[src/rtl/load_store_unit.sv]
// Data-memory initiator: sub-word load extraction, read-modify-write stores, misalignment errors.
// Optional `LSU_PERF_CNT_EN adds saturating load/store/error response counters.
module load_store_unit #(
  parameter int ADDR_W   = 12,
  parameter int READ_LAT = 1
) (
  input  logic              Clk,
  input  logic              Rst_n,
  input  logic              ReqValid,
  output logic              ReqReady,
  input  logic              ReqWrite,
  input  logic [1:0]        ReqSize,
  input  logic              ReqSigned,
  input  logic [ADDR_W+1:0] ReqAddr,
  input  logic [31:0]       ReqWData,
  output logic              RspValid,
  output logic [31:0]       RspData,
  output logic              RspErr,
  output logic              MemEna,
  output logic              MemWea,
  output logic [ADDR_W-1:0] MemAddr,
  output logic [31:0]       MemDataIn,
  input  logic [31:0]       MemDataOut
`ifdef LSU_PERF_CNT_EN
  ,
  output logic [15:0]       LoadCnt,
  output logic [15:0]       StoreCnt,
  output logic [15:0]       ErrCnt
`endif
);

  typedef enum logic [2:0] {S_IDLE, S_RD, S_WAIT, S_WR, S_RSP} state_t;

  localparam logic [1:0] LAT_M1 = 2'(READ_LAT - 1);

  state_t      r_state;
  logic [1:0]  r_wait;
  logic        r_write;
  logic        r_err;
  logic        r_signed;
  logic [1:0]  r_size;
  logic [1:0]  r_lane;
  logic [31:0] r_wdata;
  logic        w_accept;
  logic        w_err;

  function automatic logic [31:0] load_extract(input logic [31:0] word, input logic [1:0] size,
                                               input logic [1:0] lane, input logic sgn);
    logic signed [7:0]  b;
    logic signed [15:0] h;
    logic [31:0]        res;
    case (lane)
      2'd0:    b = word[7:0];
      2'd1:    b = word[15:8];
      2'd2:    b = word[23:16];
      default: b = word[31:24];
    endcase
    h = lane[1] ? word[31:16] : word[15:0];
    case (size)
      2'b00:   res = sgn ? {{24{b[7]}}, b} : {24'd0, b};
      2'b01:   res = sgn ? {{16{h[15]}}, h} : {16'd0, h};
      default: res = word;
    endcase
    return res;
  endfunction

  function automatic logic [31:0] store_merge(input logic [31:0] word, input logic [31:0] wdata,
                                              input logic [1:0] size, input logic [1:0] lane);
    logic [31:0] res;
    res = word;
    case (size)
      2'b00: begin
        case (lane)
          2'd0:    res[7:0]   = wdata[7:0];
          2'd1:    res[15:8]  = wdata[7:0];
          2'd2:    res[23:16] = wdata[7:0];
          default: res[31:24] = wdata[7:0];
        endcase
      end
      2'b01: begin
        if (lane[1]) res[31:16] = wdata[15:0];
        else         res[15:0]  = wdata[15:0];
      end
      default: res = wdata;
    endcase
    return res;
  endfunction

  function automatic logic [15:0] sat_inc(input logic [15:0] cnt);
    return (cnt == 16'hFFFF) ? cnt : cnt + 16'd1;
  endfunction

  assign w_accept = ReqValid && ReqReady;
  assign w_err    = (ReqSize == 2'b11) ||
                    ((ReqSize == 2'b01) && ReqAddr[0]) ||
                    ((ReqSize == 2'b10) && (ReqAddr[1:0] != 2'b00));

  always_ff @(posedge Clk or negedge Rst_n) begin
    if (!Rst_n) begin
      r_state   <= S_IDLE;
      r_wait    <= 2'd0;
      r_write   <= 1'b0;
      r_err     <= 1'b0;
      r_signed  <= 1'b0;
      r_size    <= 2'b00;
      r_lane    <= 2'b00;
      r_wdata   <= 32'd0;
      ReqReady  <= 1'b0;
      RspValid  <= 1'b0;
      RspData   <= 32'd0;
      RspErr    <= 1'b0;
      MemEna    <= 1'b0;
      MemWea    <= 1'b0;
      MemAddr   <= '0;
      MemDataIn <= 32'd0;
    end else begin
      // Strobes default low; each state re-asserts what it owns for the next cycle
      ReqReady <= 1'b0;
      RspValid <= 1'b0;
      RspData  <= 32'd0;
      RspErr   <= 1'b0;
      MemEna   <= 1'b0;
      MemWea   <= 1'b0;
      case (r_state)
        S_IDLE: begin
          if (w_accept) begin
            r_write  <= ReqWrite;
            r_err    <= w_err;
            r_signed <= ReqSigned;
            r_size   <= ReqSize;
            r_lane   <= ReqAddr[1:0];
            r_wdata  <= ReqWData;
            MemAddr  <= ReqAddr[ADDR_W+1:2];
            if (w_err) begin
              r_state  <= S_RSP;
              RspValid <= 1'b1;
              RspErr   <= 1'b1;
            end else if (ReqWrite && (ReqSize == 2'b10)) begin
              r_state   <= S_WR;
              MemEna    <= 1'b1;
              MemWea    <= 1'b1;
              MemDataIn <= ReqWData;
            end else begin
              r_state <= S_RD;
              MemEna  <= 1'b1;
            end
          end else begin
            ReqReady <= 1'b1;
          end
        end
        S_RD: begin
          r_state <= S_WAIT;
          r_wait  <= LAT_M1;
        end
        S_WAIT: begin
          if (r_wait != 2'd0) begin
            r_wait <= r_wait - 2'd1;
          end else if (r_write) begin
            r_state   <= S_WR;
            MemEna    <= 1'b1;
            MemWea    <= 1'b1;
            MemDataIn <= store_merge(MemDataOut, r_wdata, r_size, r_lane);
          end else begin
            r_state  <= S_RSP;
            RspValid <= 1'b1;
            RspData  <= load_extract(MemDataOut, r_size, r_lane, r_signed);
          end
        end
        S_WR: begin
          r_state  <= S_RSP;
          RspValid <= 1'b1;
        end
        S_RSP: begin
          r_state  <= S_IDLE;
          ReqReady <= 1'b1;
        end
        default: r_state <= S_IDLE;
      endcase
    end
  end

`ifdef LSU_PERF_CNT_EN
  always_ff @(posedge Clk or negedge Rst_n) begin
    if (!Rst_n) begin
      LoadCnt  <= 16'd0;
      StoreCnt <= 16'd0;
      ErrCnt   <= 16'd0;
    end else if (r_state == S_RSP) begin
      if (r_err)        ErrCnt   <= sat_inc(ErrCnt);
      else if (r_write) StoreCnt <= sat_inc(StoreCnt);
      else              LoadCnt  <= sat_inc(LoadCnt);
    end
  end
`endif

endmodule
[config.mk]
export PLATFORM = asap7
export DESIGN_NAME = load_store_unit
export DESIGN_NICKNAME = d
export VERILOG_FILES = /design/src/rtl/load_store_unit.sv
export SDC_FILE = /design/constraint.sdc
export NUM_CORES = 1
export LEC_CHECK = 0
export BUFFER_PORTS_ARGS = -buffer_cell BUFx2_ASAP7_75t_R
export CAP_MARGIN = 40
export CORE_UTILIZATION = 45
export CORNER = BC
export CTS_BUF_LIST = BUFx4_ASAP7_75t_R
export DETAILED_ROUTE_END_ITERATION = 16
export PLACE_DENSITY = 0.8
export SYNTH_ARGS = -nofsm -noshare
export SYNTH_HDL_FRONTEND = slang
export SYNTH_SLANG_ARGS = --single-unit
[constraint.sdc]
# times in ps, capacitances in fF
create_clock -name Clk -period 400 [get_ports Clk]
set_clock_uncertainty 20 [all_clocks]
set_input_delay 80 -clock Clk [delete_from_list [all_inputs] [get_ports Clk]]
set_output_delay 80 -clock Clk [all_outputs]
set_load 1 [all_outputs]
== After elaboration in Yosys (flattened, before gate mapping) ==
Cells that the tools add are included.

* Bits in registers: 124
* Input bits: 85
* Logic and storage cells: 96

* Equality and inequality tests: 16
* Reduce and logical (&&, ||, !) cells: 18
* Multiplexer cells: 46
* Add/subtract/negate cells: 1

{| class="wikitable"
|+ Operators with widths
! cell !! number
|-
| two-way mux 32 bit || 10
|-
| one-hot mux 32 bit (2 select lines) || 3
|-
| two-way mux 16 bit || 3
|-
| two-way mux 8 bit || 4
|-
| one-hot mux 8 bit (3 select lines) || 1
|-
| two-way mux 1 bit || 13
|-
| two-way mux 3 bit || 4
|-
| inequality test 2 bit (second input constant) || 6
|-
| one-hot mux 3 bit (4 select lines) || 1
|-
| nonzero test 2 bit || 4
|-
| == test 2 x 1 -> 1 bit (second input constant) || 3
|-
| == test 2 bit (second input constant) || 3
|-
| == test 3 x 2 -> 1 bit (second input constant) || 2
|-
| one-hot mux 1 bit (2 select lines) || 3
|-
| AND reduction 2 bit || 3
|-
| AND reduction 6 bit || 1
|-
| logical AND 1 bit || 4
|-
| zero test 2 bit || 2
|-
| two-way mux 2 bit || 2
|-
| one-hot mux 2 bit (2 select lines) || 1
|-
| == test 3 x 1 -> 1 bit (second input constant) || 1
|-
| == test 3 bit (second input constant) || 1
|-
| zero test 3 bit || 1
|-
| one-hot mux 1 bit (3 select lines) || 1
|-
| other kinds (3) || 4
|}

== Depth between registers and ports, before layout ==
Gate-level depths: netlist (run 1).

* Depth after elaboration: 7
* Mapped depth: 8
* Gate-level depth less buffers: 5

== Worst setup path after synthesis (run 1) ==
No wires, ideal clock.

* Kind: in2reg
* Start point: input MemDataOut[15]
* End point: register RspData[21]
* Stages: 6
* Slack: 162.8 ps
* Data arrival time: 202.5 ps
* Data required time: 365.3 ps
* Cell sequence: INVx1 OA211x2 OR4x1 AOI21x1 BUFx6f OA21x2

* Longest elaborated chain between the ends: 6
* Elaborated cells on any way between the ends: 8
* Classes of those cells: 8 x mux

{| class="wikitable"
|+ Ends and longest elaborated chain
! what !! line !! text
|-
| start, declared || 23 || <nowiki>input logic [31:0] MemDataOut</nowiki>
|-
| one-hot mux 8 bit (3 select lines) / two-way mux 16 bit (equally long branches) || 52, 58 ||
|-
| two-way mux 32 bit (on tied branches) || 60, 61 ||
|-
| one-hot mux 32 bit (2 select lines) (*) || 59 || <nowiki>case (size)</nowiki>
|-
| two-way mux 32 bit (*) || 158 || <nowiki>end else if (r_write) begin</nowiki>
|-
| two-way mux 32 bit (*) || 156 || <nowiki>if (r_wait != 2'd0) begin</nowiki>
|-
| two-way mux 32 bit (*) || 124 || <nowiki>case (r_state)</nowiki>
|-
| end signal, assigned || 166 || <nowiki>RspData <= load_extract(MemDataOut, r_size, r_lane, r_signed);</nowiki>
|-
| end, declared || 17 || <nowiki>output logic [31:0] RspData,</nowiki>
|}

Mark *: on every way between the ends. The rest lies on a longest branch, timed or not.
A chain may end at the register's enable or synchronous reset.

== Worst setup path after layout (run 1) ==
* Start point: register r_lane[1]
* End point: register RspData[22]

* Longest elaborated chain between the ends: 7
* Elaborated cells on any way between the ends: 11
* Classes of those cells: 2 x eq/ne; 8 x mux; 1 x reduce/logical

{| class="wikitable"
|+ Ends and longest elaborated chain
! what !! line !! text
|-
| start, declared || 42 || <nowiki>logic [1:0] r_lane;</nowiki>
|-
| start signal, assigned || 131 || <nowiki>r_lane <= ReqAddr[1:0];</nowiki>
|-
| == test 2 bit, or another cell as far along || 52 || <nowiki>case (lane)</nowiki>
|-
| one-hot mux 8 bit (3 select lines) || 52 ||
|-
| two-way mux 32 bit || 60 || <nowiki>2'b00: res = sgn ? {{24{b[7]}}, b} : {24'd0, b};</nowiki>
|-
| one-hot mux 32 bit (2 select lines) (*) || 59 ||
|-
| two-way mux 32 bit (*) || 158 ||
|-
| two-way mux 32 bit (*) || 156 ||
|-
| two-way mux 32 bit (*) || 124 ||
|}

Marks and branches as above.

==> load_flow_metrics.sql, run 1 <==
INSERT INTO impl_metrics (metric_group, metric, value, unit) VALUES
('worst_setup_path', 'worstPathCellList', 'INVx3 > AND3x1 > OR4x1 > AOI21x1 > OA21x2', ''),
('clock_network', 'clock_buffer_count_from_cts', '17', ''),
('min_path', 'hold_class', 'in -> async', ''),
('synthesis', 'postSynthRegisterBits', '124', ''),
('drt', 'detail_route.vias_per_cell', '7.09', ''),
('timing', 'clock.fmax', '3.35', 'GHz'),
('synthesis', 'avg_cell_area_syn', '0.137', 'µm²'),
('power', 'p_seq_share', '34.8', '%'),
('timing', 'finalHoldViolations', '0', ''),
('synthesis', 'postSynth.asyncResetShare', '100', '%'),
('power', 'share_comb_of_total_power', '53.1', '%'),
('timing', 'totalNegativeSetupSlack', '0', 'ps'),
('floorplanning', 'die_area', '294', 'µm²'),
('worst_setup_path', 'cp-start-kind', 'register', ''),
('synthesis', 'synth-warning-count', '1', ''),
('clock_network', 'cts-htree-levels', '4', ''),
('synthesis', 'netlist_area', '103', 'µm²'),
('worst_setup_path', 'worst-endpoint-arrival', '319', 'ps'),
('timing', 'share_of_the_cycle_needed_by_the_critical_path_after_routing', '74.6', '%'),
('worst_setup_path', 'timing.critical_path.slowest_stage_cell', 'DFFASRHQNx1', ''),
('clock_network', 'post-cts-setup-buffers', '0', ''),
('layout', 'areaGrowthSynthToFinish', '19.6', '%'),
('synthesis', 'synth_commonest_cells', '124 x DFFASRHQNx1, 113 x AO21x1, 103 x INVx1', ''),
('drt', 'drt-total-wl', '2480', 'µm'),
('clock_network', 'worst_skew_pair.late_latency', '55', 'ps'),
('global_routing', 'first_global_vias', '7251', ''),
('synthesis', 'syn_inst', '755', ''),
('timing', 'worstMarginPinSlew', '200', 'ps'),
('layout', 'drive_gt1_share', '37.6', '%'),
('global_routing', 'grt_start_max_net_pins', '75', ''),
('global_routing', 'global_route.usage.total', '10.1', '%'),
('job', 'max_cap_viol_count', '0', ''),
('power', 'netSwitchingPower', '992', 'µW'),
('timing', 'rsz0062_at_grt', 'false', ''),
('clock_network', 'resized_after_cts', '0', ''),
('power', 'p_int', '1.45', 'mW'),
('synthesis', 'library_cell_with_the_largest_summed_area_after_synthesis', 'DFFASRHQNx1', ''),
('synthesis', 'proportion_of_netlist_area_held_by_the_largest_area_contributor', '45.5', '%'),
('drt', 'post_drt_wl_per_cell', '2.17', 'µm'),
('layout', 'multiInputGateArea', '47.0', 'µm²'),
('layout', 'fillers', '1260', ''),
('placed_design', 'detailedPlacementHpwl', '1840', 'µm'),
('drt', 'antenna_violating_nets_post_route', '0', ''),
('power', 'clock_power_share', '12.1', '%'),
('drt', 'detail_route.drc_violations', '0', ''),
('floorplanning', 'die_x', '17.2', 'µm'),
('synthesis', 'synth_cell_type_count', '31', ''),
('timing', 'worst_hold_slack', '7.06', 'ps'),
('worst_setup_path', 'critical-path-max-stage-delay', '82', 'ps'),
('drt', 'detailedRoute.firstPassIterationCount', '4', ''),
('worst_setup_path', 'worst-path-max-fanout', '42', ''),
('clock_network', 'cts_tree', 'built', ''),
('worst_setup_path', 'worst_setup_path_end_kind', 'register', ''),
('worst_setup_path', 'crit_required', '420', 'ps'),
('timing', 'period_minus_slack', '298', 'ps'),
('synthesis', 'post_synth_main_area_contributors', 'DFFASRHQNx1 45%, AO21x1 9.6%, AND2x2 5.8%, OA21x2 5.2%, OA211x2 4.5%', ''),
('drt', 'wl_m3', '1140', 'µm'),
('drt', 'wl_m4', '311', 'µm'),
('synthesis', 'seq_area_frac_synth', '45.5', '%'),
('clock_network', 'cts_hold_repair.buffers', '0', ''),
('global_routing', 'overflow_left_after_global_routing', '0', ''),
('power', 'swShare', '40.7', '%'),
('placed_design', 'place.port_buffers', '165', ''),
('outcome', 'status', 'finished clean', ''),
('clock_network', 'tritoncts_num_sinks', '124', ''),
('floorplanning', 'design.core.area', '225', 'µm²'),
('layout', 'antenna_cells', '0', ''),
('placed_design', 'gpl.final_weighted_congestion', '0.587', ''),
('timing', 'slew_violations', '0', ''),
('drt', 'dr.first_iter.drc_count', '188', ''),
('synthesis', 'synth_most_common_cell', 'DFFASRHQNx1', '');
==> flip-flops by register name (all words and copies together), names as in the netlist <==
name       cells
ReqReady       1
r_write        1
r_lane         2
MemAddr       12
MemEna         1
MemDataIn     32
RspErr         1
r_size         2
r_state        3
MemWea         1
r_signed       1
RspData       32
RspValid       1
r_wait         2
r_wdata       32
==> placed cells by master, fill, tap and decap left out, drive strengths merged <==
cell type,count
INV,116
AO32,4
OR4,3
OA211,40
DFFASRHQN,124
AO222,7
AOI21,15
TIEHI,124
OR3,21
BUF,198
OR2,3
AO21,113
OAI22,15
NAND2,17
OA21,53
NOR2,44
OA22,2
OAI21,39
AO221,7
AND2,69
NOR3,1
AOI211,1
AND3,10
AND5,1
AOI22,1
AO22,1
==> stage by stage <==
step           setup WS (ps)  instance area [µm²]  power, mW  util [%]  std cells
2_1_floorplan            163                  109       1.90         -        878
3_3_place_gp             110                  121       2.12      53.7       1107
3_5_place_dp             105                  121       2.14      53.8       1108
4_1_cts                  103                  124       2.43      55.0       1138
5_1_grt                 91.0                  124       2.52      55.1       1139
6_report                 102                  124       2.44      55.1       1139
==> cells by family (layout without fill, tap and decap cells) <==
group	Yosys count	in the layout	synth area share [%]
AO/OA/AOI/OAI	298	298	30.9
flip-flops	124	124	45.5
buffers and inverters	163	314	9.19
AND/OR/NAND/NOR	169	169	14.4
other	1	124	0.0423
==> path summary, 6_finish.rpt <==
| path | startpoint | end | slack (ps) | cells past startpoint |
|---|---|---|---|---|
| worst max-delay path | r_lane[1] | RspData[22] | 102 | 5 |
| worst min-delay path | Rst_n | MemDataIn[20] | 7 | 1 |
| worst max register to register | r_lane[1] | RspData[22] | 102 | 5 |
| worst min register to register | MemDataIn[30] | MemDataIn[30] | 19 | 1 |
| max in group asynchronous | Rst_n | r_write | 256 | 3 |
| min in group Clk | ReqWData[23] | r_wdata[23] | 18 | 2 |
==> layer usage <==
metal | global-route usage, % | share of wire, %
M3 | 18.8 | 46
M4 | 3.41 | 13
M2 | 23.8 | 36
M6 | 0 | 0
M5 | 4.02 | 5.5
M7 | 0 | 0
==> layout make-up <==
| class | count | area share [%] |
|---|---|---|
| clock buffer | 19 | 1.57 |
| clock inverter | 11 | 0.578 |
| inverter | 105 | 3.75 |
| multi-input combinational | 467 | 38.0 |
| sequential | 124 | 38.0 |
| tap | 110 | 2.59 |
| tie | 124 | 4.39 |
| timing repair buffer | 179 | 11.1 |
==> power groups by stage <==
stage	Sequential [mW]	Clock, mW	Combinational, mW
global placement	0.857	0	1.27
finish	0.849	0.295	1.29
detailed placement	0.858	0	1.28
global route	0.861	0.311	1.35
CTS	0.848	0.299	1.28
floorplan	0.814	0	1.09
==> worst max-delay path: cells and delay by family (launching register included) <==
family,cells,cell delay [ps]
AND/OR/NAND/NOR,2,56
AO/OA/AOI/OAI,2,68
flip-flops,1,82
buffers and inverters,1,53
Note: power is estimated with default switching activity, not from simulation.
==> inputs of run 2 (changes only) <==
--- a/config.mk
+++ b/config.mk
@@ -11,7 +11,7 @@
 export CORNER = BC
 export CTS_BUF_LIST = BUFx4_ASAP7_75t_R
 export DETAILED_ROUTE_END_ITERATION = 16
-export PLACE_DENSITY = 0.8
+export PLACE_DENSITY = 0.82
 export SYNTH_ARGS = -nofsm -noshare
 export SYNTH_HDL_FRONTEND = slang
 export SYNTH_SLANG_ARGS = --single-unit
==> constraint.sdc (replaced) <==
# times in ps, capacitances in fF
create_clock -name Clk -period 270 [get_ports Clk]
set_clock_uncertainty 20 [all_clocks]
set_input_delay 54 -clock Clk [delete_from_list [all_inputs] [get_ports Clk]]
set_output_delay 54 -clock Clk [all_outputs]
set_load 1 [all_outputs]
==> load_flow_metrics.sql, run 2 (same netlist as run 1, synthesis figures left out) <==
INSERT INTO impl_metrics (metric_group, metric, value, unit) VALUES
('layout', 'reg_top3', 'MemDataIn x32, RspData x32, r_wdata x32', ''),
('floorplanning', 'floorplan.initialDensity', '46.0', '%'),
('worst_setup_path', 'timing_worst_setup_path_type', 'reg -> reg', ''),
('worst_setup_path', 'timing.rr.end', 'r_lane[1]', ''),
('drt', 'num_vias', '8245', ''),
('power', 'netSwitchingPower', '1.51', 'mW'),
('drt', 'detailedRoute.firstPassIterationCount', '4', ''),
('clock_network', 'clock_buffer_count_from_cts', '17', ''),
('floorplanning', 'die_area', '294', 'µm²'),
('worst_setup_path', 'cp-start-kind', 'register', ''),
('drt', 'post_drt_wl_per_cell', '2.14', 'µm'),
('drt', 'dr.first_iter.drc_count', '230', ''),
('timing', 'rsz0062_at_grt', 'false', ''),
('timing', 'slew_violations', '0', ''),
('timing', 'finalHoldViolations', '0', ''),
('min_path', 'hold_start', 'ReqValid', ''),
('timing', 'finalSetupViolCount', '0', ''),
('worst_setup_path', 'critical-path-max-stage-delay', '61', 'ps'),
('floorplanning', 'die_height', '17.2', 'µm'),
('placed_design', 'gpl.final_weighted_congestion', '0.595', ''),
('worst_setup_path', 'ff2ff_path_depth', '5', ''),
('floorplanning', 'design.core.area', '225', 'µm²'),
('power', 'p_seq_share', '33.8', '%'),
('timing', 'worstMarginPinSlew', '146', 'ps'),
('timing', 'totalNegativeSetupSlack', '0', 'ps'),
('outcome', 'status', 'finished clean', ''),
('power', 'clock_power_share', '12.8', '%'),
('global_routing', 'overflow_left_after_global_routing', '0', ''),
('clock_network', 'worst_skew_pair.late_latency', '55', 'ps'),
('worst_setup_path', 'worst-path-max-fanout', '56', ''),
('clock_network', 'tritoncts_num_sinks', '124', ''),
('timing', 'period_minus_slack', '256', 'ps'),
('global_routing', 'grt_pass1_wl', '3950', 'µm'),
('timing', 'final_critical_path_setup_slack', '13.5', 'ps'),
('floorplanning', 'die_x', '17.2', 'µm'),
('floorplanning', 'ioPinCount', '166', ''),
('clock_network', 'resized_after_cts', '0', ''),
('worst_setup_path', 'worstPathCellList', 'AND5x2 > BUFx6f > BUFx3 > AND2x2 > AO21x1', ''),
('global_routing', 'global_route.usage.total', '10.4', '%'),
('layout', 'commonest_cells_after_routing_fill_and_taps_aside', '203 x BUFx2, 124 x DFFASRHQNx1, 124 x TIEHIx1', ''),
('layout', 'layout.nets', '1152', ''),
('drt', 'detail_route.drc_violations', '0', ''),
('placed_design', 'place.port_buffers', '165', ''),
('placed_design', 'pre_cts_ws', '11.7', 'ps'),
('job', 'max_cap_viol_count', '0', ''),
('worst_setup_path', 'crit_required', '290', 'ps'),
('global_routing', 'first_global_vias', '7611', ''),
('drt', 'antenna_violating_nets_post_route', '0', ''),
('layout', 'antenna_cells', '0', ''),
('power', 'share_comb_of_total_power', '53.5', '%'),
('clock_network', 'clkTransAtPathRegs', '17', 'ps'),
('timing', 'clock.fmax', '3.90', 'GHz'),
('timing', 'worst_hold_slack', '3.43', 'ps'),
('clock_network', 'cts-htree-levels', '4', ''),
('worst_setup_path', 'reg2reg_from', 'r_state[2]', ''),
('placed_design', 'detailedPlacementHpwl', '1890', 'µm'),
('layout', 'drive_gt1_share', '40.6', '%'),
('power', 'power.density_cell_area', '28900', 'mW/mm²'),
('min_path', 'hold_class', 'in -> reg', ''),
('power', 'worst_ir_drop_vdd', '0.00710', 'V'),
('worst_setup_path', 'worst-endpoint-arrival', '277', 'ps'),
('min_path', 'worst_hold_path.num_cells', '3', ''),
('clock_network', 'cts_tree', 'built', ''),
('drt', 'drt-total-wl', '2540', 'µm'),
('timing', 'worst_slew_slack_as_a_fraction_of_its_limit', '54.3', '%'),
('global_routing', 'grt_start_max_net_pins', '57', ''),
('layout', 'final_common_cell', 'BUFx2', ''),
('worst_setup_path', 'timing.critical_path.slowest_stage_cell', 'DFFASRHQNx1', ''),
('power', 'swShare', '40.8', '%'),
('min_path', 'worstHoldEndpoint', 'ReqReady', ''),
('clock_network', 'clock-root-buffer', 'BUFx4', ''),
('drt', 'detail_route.vias_per_cell', '6.93', ''),
('worst_setup_path', 'register_to_register_setup_slack', '14', 'ps'),
('worst_setup_path', 'worst_setup_path_end_kind', 'register', ''),
('power', 'p_int', '2.19', 'mW'),
('power', 'static_power_due_to_leakage', '62.4', 'nW'),
('timing', 'share_of_the_cycle_needed_by_the_critical_path_after_routing', '95.0', '%'),
('layout', 'areaGrowthSynthToFinish', '23.6', '%'),
('clock_network', 'cts.path.max_buffers', '2', ''),
('floorplanning', 'num_rows', '55', '');
==> run 2: area by class of cell <==
type / count / area (µm²)
inverters: 105 / 4.64
clock buffers: 20 / 2.04
clock inverters: 12 / 0.889
tie cells: 124 / 5.42
well taps: 110 / 3.21
fillers: 1241 / 96.8
multi-input cells: 467 / 47.0
repair buffers: 228 / 17.5
flip-flops and latches: 124 / 47.0
==> run 2: through the flow <==
step / power, mW / instance area, µm² / instances / utilization (%)
global placement: 3.18 / 122 / 1118 / 54.3
CTS: 3.67 / 127 / 1185 / 56.7
floorplan: 2.82 / 109 / 878 / -
finish: 3.69 / 128 / 1190 / 56.9
global route: 3.81 / 128 / 1190 / 56.9
detailed placement: 3.19 / 122 / 1118 / 54.3
==> run 2: power by group through the flow <==
stage | combinational, mW | clock, mW | sequential (mW)
finish | 1.97 | 0.471 | 1.25
global route | 2.06 | 0.496 | 1.26
CTS | 1.95 | 0.475 | 1.24
detailed placement | 1.93 | 0 | 1.26
global placement | 1.92 | 0 | 1.26
floorplan | 1.61 | 0 | 1.21
==> run 2: worst max path at each step <==
stage	to	cells past startpoint	start	slack (ps)
after detailed placement	RspData[26]	5	r_lane[1]	12
after global placement	RspData[29]	5	r_lane[1]	15
after CTS	RspData[26]	5	r_lane[1]	9
after floorplan	RspData[11]	7	r_state[2]	45
after global routing	MemDataIn[0]	5	r_lane[1]	9
final	r_lane[1]	5	r_state[2]	14
==> run 2: what timing repair did <==
item,in CTS,in global routing
hold buffers,35,4
setup endpoints to repair,0,10
hold endpoints to repair,56,4
setup buffers,0,1
==> run 2: per-layer routing <==
layer	wire, µm	GRT usage, %	vias to the layer above
M1	-	-	3054
M2	898	24.2	4428
M3	1230	20.4	657
M4	306	3.03	106
M5	111	3.69	0
M6	0	0	0
M7	0	0	-
==> run 2: worst max-delay path, delay by kind of cell, from the launching register on <==
family	cells	cell delay [ps]
buffers and inverters	2	55
AO/OA/AOI/OAI	1	12
flip-flops	1	61
AND/OR/NAND/NOR	2	58
==> inputs of run 3 (changes only) <==
--- a/config.mk
+++ b/config.mk
@@ -6,12 +6,12 @@
 export NUM_CORES = 1
 export LEC_CHECK = 0
 export BUFFER_PORTS_ARGS = -buffer_cell BUFx2_ASAP7_75t_R
-export CAP_MARGIN = 40
+export CAP_MARGIN = 20
 export CORE_UTILIZATION = 45
 export CORNER = BC
 export CTS_BUF_LIST = BUFx4_ASAP7_75t_R
 export DETAILED_ROUTE_END_ITERATION = 16
-export PLACE_DENSITY = 0.82
+export PLACE_DENSITY = 0.71
 export SYNTH_ARGS = -nofsm -noshare
 export SYNTH_HDL_FRONTEND = slang
 export SYNTH_SLANG_ARGS = --single-unit
==> load_flow_metrics.sql, run 3 (same netlist as run 1, synthesis figures left out) <==
INSERT INTO impl_metrics (metric_group, metric, value, unit) VALUES
('drt', 'detail_route.vias_per_cell', '6.94', ''),
('global_routing', 'grt_start_max_net_pins', '75', ''),
('floorplanning', 'die_height', '17.2', 'µm'),
('worst_setup_path', 'worst_setup_path_end_kind', 'register', ''),
('global_routing', 'first_global_vias', '7438', ''),
('timing', 'worstMarginPinSlew', '200', 'ps'),
('timing', 'totalNegativeSetupSlack', '0', 'ps'),
('power', 'worst_ir_drop_vdd', '0.00686', 'V'),
('global_routing', 'grt_pass1_wl', '3920', 'µm'),
('clock_network', 'worst_skew_pair.late_latency', '55', 'ps'),
('drt', 'wl_m4', '257', 'µm'),
('floorplanning', 'ioPinCount', '166', ''),
('layout', 'postLayoutCoreUtil', '56.9', '%'),
('timing', 'period_minus_slack', '263', 'ps'),
('worst_setup_path', 'worst-endpoint-arrival', '283', 'ps'),
('drt', 'num_vias', '8261', ''),
('layout', 'layout.nets', '1155', ''),
('layout', 'reg_top3', 'MemDataIn x32, RspData x32, r_wdata x32', ''),
('clock_network', 'clock-root-buffer', 'BUFx4', ''),
('power', 'static_power_due_to_leakage', '62.3', 'nW'),
('placed_design', 'placedCellCount', '1121', ''),
('layout', 'commonest_cells_after_routing_fill_and_taps_aside', '204 x BUFx2, 124 x DFFASRHQNx1, 124 x TIEHIx1', ''),
('worst_setup_path', 'cp-endpoint', 'r_wdata[4]', ''),
('floorplanning', 'num_rows', '55', ''),
('layout', 'instances_no_fill', '1191', ''),
('job', 'max_cap_viol_count', '0', ''),
('clock_network', 'cts_tree', 'built', ''),
('min_path', 'hold_class', 'in -> reg', ''),
('worst_setup_path', 'worst-path-max-fanout', '74', ''),
('drt', 'post_drt_wl_per_cell', '2.16', 'µm'),
('drt', 'detailedRoute.firstPassIterationCount', '4', ''),
('clock_network', 'cts-htree-levels', '4', ''),
('worst_setup_path', 'crit_required', '290', 'ps'),
('timing', 'finalHoldViolations', '0', ''),
('drt', 'wl_m3', '1240', 'µm'),
('worst_setup_path', 'timing.rr.end', 'r_wdata[4]', ''),
('layout', 'antenna_cells', '0', ''),
('timing', 'rsz0062_at_grt', 'false', ''),
('timing', 'share_of_the_cycle_needed_by_the_critical_path_after_routing', '97.4', '%'),
('global_routing', 'global_route.usage.total', '10.4', '%'),
('clock_network', 'cts.path.max_buffers', '2', ''),
('worst_setup_path', 'register_to_register_setup_slack', '7', 'ps'),
('layout', 'drive_gt1_share', '40.6', '%'),
('clock_network', 'clock_buffer_count_from_cts', '17', ''),
('outcome', 'status', 'finished clean', ''),
('placed_design', 'place.port_buffers', '165', ''),
('drt', 'dr.first_iter.drc_count', '215', ''),
('floorplanning', 'die_x', '17.2', 'µm'),
('timing', 'clock.fmax', '3.80', 'GHz'),
('layout', 'areaGrowthSynthToFinish', '23.5', '%'),
('floorplanning', 'design.core.area', '225', 'µm²'),
('drt', 'detail_route.drc_violations', '0', ''),
('placed_design', 'gpl.final_weighted_congestion', '0.596', ''),
('clock_network', 'tritoncts_num_sinks', '124', ''),
('power', 'power.density_cell_area', '28800', 'mW/mm²'),
('timing', 'slew_violations', '0', ''),
('timing', 'worst_slew_slack_as_a_fraction_of_its_limit', '37.4', '%'),
('worst_setup_path', 'reg2reg_from', 'r_state[2]', ''),
('drt', 'wirelength_m2', '972', 'µm'),
('worst_setup_path', 'timing.critical_path.from', 'r_state[2]', ''),
('clock_network', 'post-cts-setup-buffers', '0', ''),
('global_routing', 'overflow_left_after_global_routing', '0', ''),
('drt', 'drt-total-wl', '2570', 'µm'),
('floorplanning', 'floorplan.initialDensity', '46.0', '%'),
('timing', 'finalSetupViolCount', '0', ''),
('clock_network', 'clkTransAtPathRegs', '17', 'ps'),
('layout', 'final_common_cell', 'BUFx2', ''),
('placed_design', 'detailedPlacementHpwl', '1880', 'µm'),
('worst_setup_path', 'cp-start-kind', 'register', ''),
('worst_setup_path', 'timing_worst_setup_path_type', 'reg -> reg', ''),
('worst_setup_path', 'ff2ff_path_depth', '4', ''),
('drt', 'antenna_violating_nets_post_route', '0', ''),
('min_path', 'hold_start', 'MemDataOut[7]', ''),
('floorplanning', 'die_area', '294', 'µm²');
==> run 3: cell count changes in the layout (fill, tap and decap cells not counted) <==
cell    delta
BUFx3      +3
BUFx6f     -1
BUFx2      +1
INVx5      -2
==> run 3: routing by layer <==
| layer | GRT usage (%) | up-vias | part of all wire [%] |
|---|---|---|---|
| M1 | - | 3058 | - |
| M2 | 24.7 | 4558 | 38 |
| M3 | 20.3 | 551 | 48 |
| M4 | 3.21 | 94 | 10 |
| M5 | 3.03 | 0 | 3.8 |
| M6 | 0 | 0 | 0 |
| M7 | 0 | - | 0 |
==> run 3: what timing repair did <==
action / in CTS / in global routing
gates resized for setup: 0 / 0
hold endpoints to repair: 75 / 11
hold buffers: 29 / 11
==> run 3: worst max-delay path: stages, from the launching register on <==
cell	delay [ps]
DFFASRHQNx1	61
AND5x2	35
BUFx6f	23
AND2x2	32
AO21x1	13
==> run 3: area by class of cell <==
class | count | area, µm²
fillers | 1312 | 96.8
tie cells | 124 | 5.42
clock buffers | 20 | 2.04
well taps | 110 | 3.21
multi-input cells | 467 | 47.0
flip-flops and latches | 124 | 47.0
clock inverters | 10 | 0.685
repair buffers | 231 | 17.7
inverters | 105 | 4.64
==> run 3: worst min-delay path by stage <==
stage                                to  slack (ps)  cells after the start
after floorplan              MemAddr[0]          17                      0
after global placement    MemDataIn[26]          19                      1
after detailed placement  MemDataIn[30]          19                      1
after CTS                    MemAddr[8]         0.3                      3
after global routing        r_wdata[12]         0.7                      3
final                        RspData[7]           3                      3
==> run 3: where the power goes <==
part | switching, mW | total [mW] | leakage [nW] | internal (mW)
clock network | 0.261 | 0.452 | 1.96 | 0.191
logic | 1.02 | 1.98 | 46.6 | 0.968
registers | 0.217 | 1.24 | 13.8 | 1.02
==> run 3: through the flow <==
stage	setup WS, ps	power (mW)	instance area [µm²]	hold WS (ps)
after detailed placement	16.5	3.20	122	18.6
after global routing	4.47	3.79	128	0.714
after global placement	18.1	3.19	122	18.5
after CTS	13.9	3.66	127	0.273
final	6.99	3.67	128	3.09
after floorplan	45.4	2.82	109	17.1
